[src/rtl/id_ex_pipe_reg_pkg.sv]
// Shared definitions for the ID/EX pipeline register: ALU op encodings,
// control-bundle layout and a simulation-safe control sanitiser.
package id_ex_pipe_reg_pkg;

  // Default datapath and register-specifier widths for the MIPS core
  localparam int DEFAULT_DATA_W = 32;
  localparam int DEFAULT_REG_AW = 5;
  localparam int IMM_W          = 16;

  // ALU op encodings produced by the main control unit
  localparam logic [1:0] ALU_OP_MEM   = 2'b00;
  localparam logic [1:0] ALU_OP_BR    = 2'b01;
  localparam logic [1:0] ALU_OP_RTYPE = 2'b10;
  localparam logic [1:0] ALU_OP_IMM   = 2'b11;

  // Control bundle width and bit positions inside the flat bundle
  localparam int CTRL_W          = 9;
  localparam int CTRL_REG_DST    = 8;
  localparam int CTRL_BRANCH     = 7;
  localparam int CTRL_MEM_READ   = 6;
  localparam int CTRL_MEM_TO_REG = 5;
  localparam int CTRL_ALU_OP_HI  = 4;
  localparam int CTRL_ALU_OP_LO  = 3;
  localparam int CTRL_MEM_WRITE  = 2;
  localparam int CTRL_ALU_SRC    = 1;
  localparam int CTRL_REG_WRITE  = 0;

  // Structured view of the same bundle; field order matches the bit indices
  typedef struct packed {
    logic       reg_dst;
    logic       branch;
    logic       mem_read;
    logic       mem_to_reg;
    logic [1:0] alu_op;
    logic       mem_write;
    logic       alu_src;
    logic       reg_write;
  } ctrl_t;

  // The control unit leaves don't-care bits as X for stores and branches.
  // A case-equality guard turns any X/Z bit into 0 in simulation so that no
  // unknown ever reaches EX; synthesis sees a plain pass-through.
  function automatic logic [CTRL_W-1:0] sanitize_ctrl(input logic [CTRL_W-1:0] raw);
    logic [CTRL_W-1:0] clean;
    clean = '0;
    for (int i = 0; i < CTRL_W; i++) begin
      clean[i] = (raw[i] === 1'b1);
    end
    return clean;
  endfunction

endpackage

[src/rtl/id_ex_pipe_reg_hazard_detect.sv]
// Load-use hazard detector: flags when the instruction in decode needs a
// register that the load currently in EX has not yet fetched from memory.
module hazard_detect
  import id_ex_pipe_reg_pkg::*;
#(
  parameter int REG_AW = DEFAULT_REG_AW
) (
  input  logic              ex_valid,
  input  logic              ex_mem_read,
  input  logic [REG_AW-1:0] ex_rt,
  input  logic [REG_AW-1:0] id_rs,
  input  logic [REG_AW-1:0] id_rt,
  input  logic              id_alu_src,
  input  logic              id_mem_write,
  output logic              haz
);

  logic w_load_in_ex;
  logic w_rs_match;
  logic w_rt_match;
  logic w_rt_consumed;

  // A real load in EX writing a non-zero register; $0 never carries a dependency
  assign w_load_in_ex = ex_valid & ex_mem_read & (ex_rt != '0);

  // rs is always read as an ALU operand
  assign w_rs_match = (ex_rt == id_rs);

  // rt matters when it feeds the ALU (no immediate) or is the store data
  assign w_rt_match    = (ex_rt == id_rt);
  assign w_rt_consumed = ~id_alu_src | id_mem_write;

  // Combine into the single-cycle hazard flag
  assign haz = w_load_in_ex & (w_rs_match | (w_rt_match & w_rt_consumed));

endmodule

[src/rtl/id_ex_pipe_reg.sv]
// ID/EX pipeline register: carries the decode bundle into EX one cycle later,
// inserting bubbles for flushes, load-use hazards and empty decode slots.
module id_ex_pipe_reg
  import id_ex_pipe_reg_pkg::*;
#(
  parameter int DATA_W = DEFAULT_DATA_W,
  parameter int REG_AW = DEFAULT_REG_AW
) (
  input  logic              clk,
  input  logic              rst,
  input  logic              id_valid,
  input  logic              id_reg_dst,
  input  logic              id_branch,
  input  logic              id_mem_read,
  input  logic              id_mem_to_reg,
  input  logic [1:0]        id_alu_op,
  input  logic              id_mem_write,
  input  logic              id_alu_src,
  input  logic              id_reg_write,
  input  logic [DATA_W-1:0] id_pc_plus4,
  input  logic [DATA_W-1:0] id_rs_data,
  input  logic [DATA_W-1:0] id_rt_data,
  input  logic [15:0]       id_imm,
  input  logic [REG_AW-1:0] id_rs,
  input  logic [REG_AW-1:0] id_rt,
  input  logic [REG_AW-1:0] id_rd,
  input  logic              hold,
  input  logic              flush,
  output logic              ex_valid,
  output logic              ex_reg_dst,
  output logic              ex_branch,
  output logic              ex_mem_read,
  output logic              ex_mem_to_reg,
  output logic [1:0]        ex_alu_op,
  output logic              ex_mem_write,
  output logic              ex_alu_src,
  output logic              ex_reg_write,
  output logic [DATA_W-1:0] ex_pc_plus4,
  output logic [DATA_W-1:0] ex_rs_data,
  output logic [DATA_W-1:0] ex_rt_data,
  output logic [DATA_W-1:0] ex_imm,
  output logic [REG_AW-1:0] ex_rs,
  output logic [REG_AW-1:0] ex_rt,
  output logic [REG_AW-1:0] ex_rd,
  output logic              stall_if_id
);

  // Pipeline state
  logic              r_valid;
  ctrl_t             r_ctrl;
  logic [DATA_W-1:0] r_pc_plus4;
  logic [DATA_W-1:0] r_rs_data;
  logic [DATA_W-1:0] r_rt_data;
  logic [DATA_W-1:0] r_imm;
  logic [REG_AW-1:0] r_rs;
  logic [REG_AW-1:0] r_rt;
  logic [REG_AW-1:0] r_rd;

  // Decode-side combinational values
  logic [CTRL_W-1:0] w_id_ctrl_raw;
  ctrl_t             w_id_ctrl;
  logic [DATA_W-1:0] w_imm_ext;
  logic              w_haz;
  logic              w_bubble;

  // Flatten the control-unit outputs into the bundle layout
  assign w_id_ctrl_raw[CTRL_REG_DST]    = id_reg_dst;
  assign w_id_ctrl_raw[CTRL_BRANCH]     = id_branch;
  assign w_id_ctrl_raw[CTRL_MEM_READ]   = id_mem_read;
  assign w_id_ctrl_raw[CTRL_MEM_TO_REG] = id_mem_to_reg;
  assign w_id_ctrl_raw[CTRL_ALU_OP_HI]  = id_alu_op[1];
  assign w_id_ctrl_raw[CTRL_ALU_OP_LO]  = id_alu_op[0];
  assign w_id_ctrl_raw[CTRL_MEM_WRITE]  = id_mem_write;
  assign w_id_ctrl_raw[CTRL_ALU_SRC]    = id_alu_src;
  assign w_id_ctrl_raw[CTRL_REG_WRITE]  = id_reg_write;

  // Strip X/Z don't-cares before they can be captured
  assign w_id_ctrl = ctrl_t'(sanitize_ctrl(w_id_ctrl_raw));

  // Sign-extend the 16-bit immediate to the datapath width
  assign w_imm_ext = {{(DATA_W-16){id_imm[15]}}, id_imm};

  // Load-use hazard against the instruction currently held in EX
  hazard_detect #(
    .REG_AW (REG_AW)
  ) u_hazard_detect (
    .ex_valid     (r_valid),
    .ex_mem_read  (r_ctrl.mem_read),
    .ex_rt        (r_rt),
    .id_rs        (id_rs),
    .id_rt        (id_rt),
    .id_alu_src   (id_alu_src),
    .id_mem_write (id_mem_write),
    .haz          (w_haz)
  );

  // A bubble goes into EX when the decode slot is empty or must wait on a load
  assign w_bubble = w_haz | ~id_valid;

  // Freeze IF/ID only for a real decode instruction that survives this edge;
  // a taken branch kills the slot, so there is nothing to wait for
  assign stall_if_id = w_haz & id_valid & ~flush & ~rst;

  // Valid and control bits: reset, freeze, kill, bubble or load, in that order
  always_ff @(posedge clk) begin
    if (rst) begin
      r_valid <= 1'b0;
      r_ctrl  <= '0;
    end else if (hold) begin
      r_valid <= r_valid;
      r_ctrl  <= r_ctrl;
    end else if (flush) begin
      r_valid <= 1'b0;
      r_ctrl  <= '0;
    end else if (w_bubble) begin
      r_valid <= 1'b0;
      r_ctrl  <= '0;
    end else begin
      r_valid <= 1'b1;
      r_ctrl  <= w_id_ctrl;
    end
  end

  // Data and specifiers follow decode on every unfrozen edge; in a bubble they
  // are harmless because every side-effecting control bit is cleared
  always_ff @(posedge clk) begin
    if (rst) begin
      r_pc_plus4 <= '0;
      r_rs_data  <= '0;
      r_rt_data  <= '0;
      r_imm      <= '0;
      r_rs       <= '0;
      r_rt       <= '0;
      r_rd       <= '0;
    end else if (!hold) begin
      r_pc_plus4 <= id_pc_plus4;
      r_rs_data  <= id_rs_data;
      r_rt_data  <= id_rt_data;
      r_imm      <= w_imm_ext;
      r_rs       <= id_rs;
      r_rt       <= id_rt;
      r_rd       <= id_rd;
    end
  end

  // Present the registered bundle to EX
  assign ex_valid      = r_valid;
  assign ex_reg_dst    = r_ctrl.reg_dst;
  assign ex_branch     = r_ctrl.branch;
  assign ex_mem_read   = r_ctrl.mem_read;
  assign ex_mem_to_reg = r_ctrl.mem_to_reg;
  assign ex_alu_op     = r_ctrl.alu_op;
  assign ex_mem_write  = r_ctrl.mem_write;
  assign ex_alu_src    = r_ctrl.alu_src;
  assign ex_reg_write  = r_ctrl.reg_write;
  assign ex_pc_plus4   = r_pc_plus4;
  assign ex_rs_data    = r_rs_data;
  assign ex_rt_data    = r_rt_data;
  assign ex_imm        = r_imm;
  assign ex_rs         = r_rs;
  assign ex_rt         = r_rt;
  assign ex_rd         = r_rd;

endmodule
[config.mk]
export PLATFORM = ihp-sg13g2
export DESIGN_NAME = id_ex_pipe_reg
export DESIGN_NICKNAME = d
export VERILOG_FILES = /design/src/rtl/id_ex_pipe_reg_pkg.sv /design/src/rtl/id_ex_pipe_reg_hazard_detect.sv /design/src/rtl/id_ex_pipe_reg.sv
export SDC_FILE = /design/constraint.sdc
export NUM_CORES = 1
export LEC_CHECK = 0
export BUFFER_PORTS_ARGS = -buffer_cell sg13g2_buf_2
export CORE_AREA = 18 18 190 159
export CTS_CLUSTER_SIZE = 6
export DETAILED_ROUTE_END_ITERATION = 16
export DIE_AREA = 0 0 208 177
export PLACE_DENSITY = 0.81
export RECOVER_POWER = 100
export SLEW_MARGIN = 10
export SYNTH_ARGS = -nofsm -noshare
export SYNTH_HDL_FRONTEND = slang
export SYNTH_SLANG_ARGS = --single-unit
[constraint.sdc]
create_clock -name clk -period 1.32 [get_ports clk]
set_clock_uncertainty 0.15 [all_clocks]
set_input_delay 0.132 -clock clk [delete_from_list [all_inputs] [get_ports clk]]
set_output_delay 0.132 -clock clk [all_outputs]
set_load 0.02 [all_outputs]
==> impl_results.md <==
* Metal2 Usage GRT at 32.0%
* Vias in the first global route at 7270
* Avg Vias per Cell at 5.27
* Die area at 0.0368 mm²
* Cell Pwr Density at 641 mW/mm²
* Hold crit path type: primary input to flop
* CTS sink cnt at 137
* Initial antenna violation count at 0
* First-pass GRT wire length at 53900 µm
* Critical Path, Cell by Cell: buf_2, buf_8, or4_1, o21ai_1, nor4_2, buf_2
* Fillers at 803
* Worst-skew pair later-pin latency at 370 ps
* Antenna fix cells at 0
* Cell Area, Synth at 0.0113 mm²
* CTS tree: done
* Metal4 Use GR at 1.28%
* DRT Pass-1 Iters at 5
* Mapped Cells at 654
* Period minus WS final at 1550 ps
* LEAKAGE at 506 nW
* Synthesized flop and latch total at 137
* Clock Root Buffer: buf_8
* Initial Util at 47.3%
* Slowest CP cell: or4_1
* Hpwl dp at 22900 µm
* Reg2Reg Setup Slack at -60 ps
* Worst r2r src: ex_rt[3]
* Total GRT Usage at 13.0%
* Worst Path Max Fanout at 3
* Seq/Total Area, Yosys at 59.2%
* Critical Path Start: ex_rt[3]
* Post-Syn Area per Cell at 17.3 µm²
* YS warnings at 1
* Width of the die at 208 µm
* GRT overflow at 0
* Max stage delay on crit path at 210 ps
* WS Path Type: flop to output port
* Worst setup margin at -229 ps
* Starting DRT DRC Count at 487
* Io pins at 295
* Slew HR at 91.7%
* R2r worst-path depth at 8
* TAP cells at 0
* Area delta synth->final at 70.3%
* Number of max-cap violations at 0
* Max-fanout violation count at 1
* Routed WL at 36600 µm
* Outcome: finished, violations left
* DRC errors left at 0
* Row cnt at 37
* Final setup violation count at 13
* Final Util at 80.5%
* Reg2reg end: ex_alu_op[1]
* Fin. max-slew vios at 0
* VDD IR-drop max at 0.0117 V
* Num CTS Buffers at 49
* CP most frequent cell: buf_2
* Die height at 177 µm
* Arrival time worst endpoint at 1270 ps
* Required time of the critical path at 1040 ps
* Fin Setup TNS at -822 ps
* Routed WL per cell at 27.4 µm
* Crit path depth at 6
* Fin. Hold Viols at 0
* RD Place Congestion at 0.609
* Largest net degree at the start of global routing at 17
* Fin area at 0.0193 mm²
* CP Capture Type: output port
* Startpoint types: flop
* Worst setup path end: stall_if_id
* Post-route ant nets at 0
* Vias at 7037
* Reg clk slew, reported paths at 20 ps
* Busiest grt layer: Metal2
* Worst-margin pin slew at 208 ps
* Input/output buffers at 294
* Worst path top cell family by delay: simple AND/OR/NAND/NOR gates
* Max Root-Sink Buffers at 3
* Max Freq at 646 MHz
* Most frequent cells in the layout: 298 x buf_2, 155 x dlygate4sd3_1, 137 x tiehi, 133 x dfrbpq_1
* Metal3 usage at 20.1%
* Core footprint at 0.0240 mm²
* Fraction of layout cells with a size suffix above 1 at 27.4%
* Final Cycle Share at 117%
* Failing checks: fanout limit, setup timing
* # H-tree levels at 5
* Synth unique cells at 22
* RSZ-0062 raised after global routing: yes
* CP Buf/Inv Count at 3
* Nets at 1469
* Commonest non-fill, non-tap cell in the layout: buf_2
* Placed Instance Area at 0.0151 mm²
[layout make-up]
cell class,count,area [µm²],area share [%]
flip-flops and latches,137,6720,34.8
tie cells,137,994,5.15
repair buffers,552,6010,31.1
clock buffers,49,1500,7.80
clock inverters,9,49.0,0.254
inverters,9,49.0,0.254
multi-input cells,442,3970,20.6
[cell usage after synthesis, drive strengths merged]
master / n / area share [%]
dfrbpq: 137 / 59
a21oi: 128 / 10
nand2b: 128 / 10
nand2: 127 / 8.1
buf: 65 / 5.4
a21o: 20 / 2.4
and2: 11 / 0.88
nor4: 11 / 1.1
xor2: 10 / 1.3
inv: 9 / 0.43
nor3: 2 / 0.16
a22oi: 1 / 0.096
nor2: 1 / 0.064
nor2b: 1 / 0.080
o21ai: 1 / 0.080
or4: 1 / 0.13
tiehi: 1 / 0.064
[logic make-up after synthesis]
group | count (synthesis) | synth area share [%]
xor+xnor | 10 | 1.28
other cells | 1 | 0.0641
compound gates | 150 | 12.8
buf+inv | 74 | 5.85
simple gates | 282 | 20.8
flops | 137 | 59.2
[how the worst min path moves through the flow]
stage,startpoint,depth (start not counted),slack [ps],endpoint
2_1_floorplan,id_pc_plus4[2],2,90,ex_pc_plus4[2]
3_3_place_gp,ex_pc_plus4[28],2,140,ex_pc_plus4[28]
3_5_place_dp,ex_rs_data[15],2,140,ex_rs_data[15]
4_1_cts,flush,4,6,ex_alu_op[1]
5_1_grt,flush,4,30,ex_alu_op[1]
6_report,flush,4,40,ex_alu_op[1]
[worst min-delay path, delay by kind of cell]
family          cells  cell delay [ps]
buf+inv             1               80
compound gates      2              230
simple gates        1               70
[metrics by stage]
stage	total power [mW]	setup slack [ps]	cells	hold WS, ps
after global routing	12.7	-300	1335	28.3
after floorplan	6.48	91.8	790	94.0
final	12.4	-229	1335	35.8
after detailed placement	6.91	-131	1112	141
after CTS	12.3	-157	1331	5.78
after global placement	6.89	77.6	1110	136
[timing repair]
action                                  CTS  global route
setup buffers                             6             4
pin swaps                                 4             3
hold buffers                            155             0
hold endpoints to repair                136             0
endpoints found under the setup margin    1            12
resized for setup                         6            11
[where the power goes]
group / total (mW) / internal (mW) / switching [mW]
registers: 5.96 / 5.88 / 0.0850
logic: 1.28 / 0.658 / 0.617
clock network: 5.13 / 3.61 / 1.53
total: 12.4 / 10.1 / 2.23
[layer usage]
layer	share of wire (%)	up-vias	wire length [µm]
Metal1	-	3457	-
Metal2	51	3292	18500
Metal3	43	284	15800
Metal4	6.1	4	2220
Metal5	0.090	-	33
No activity file was read; power rests on OpenSTA's default activity.
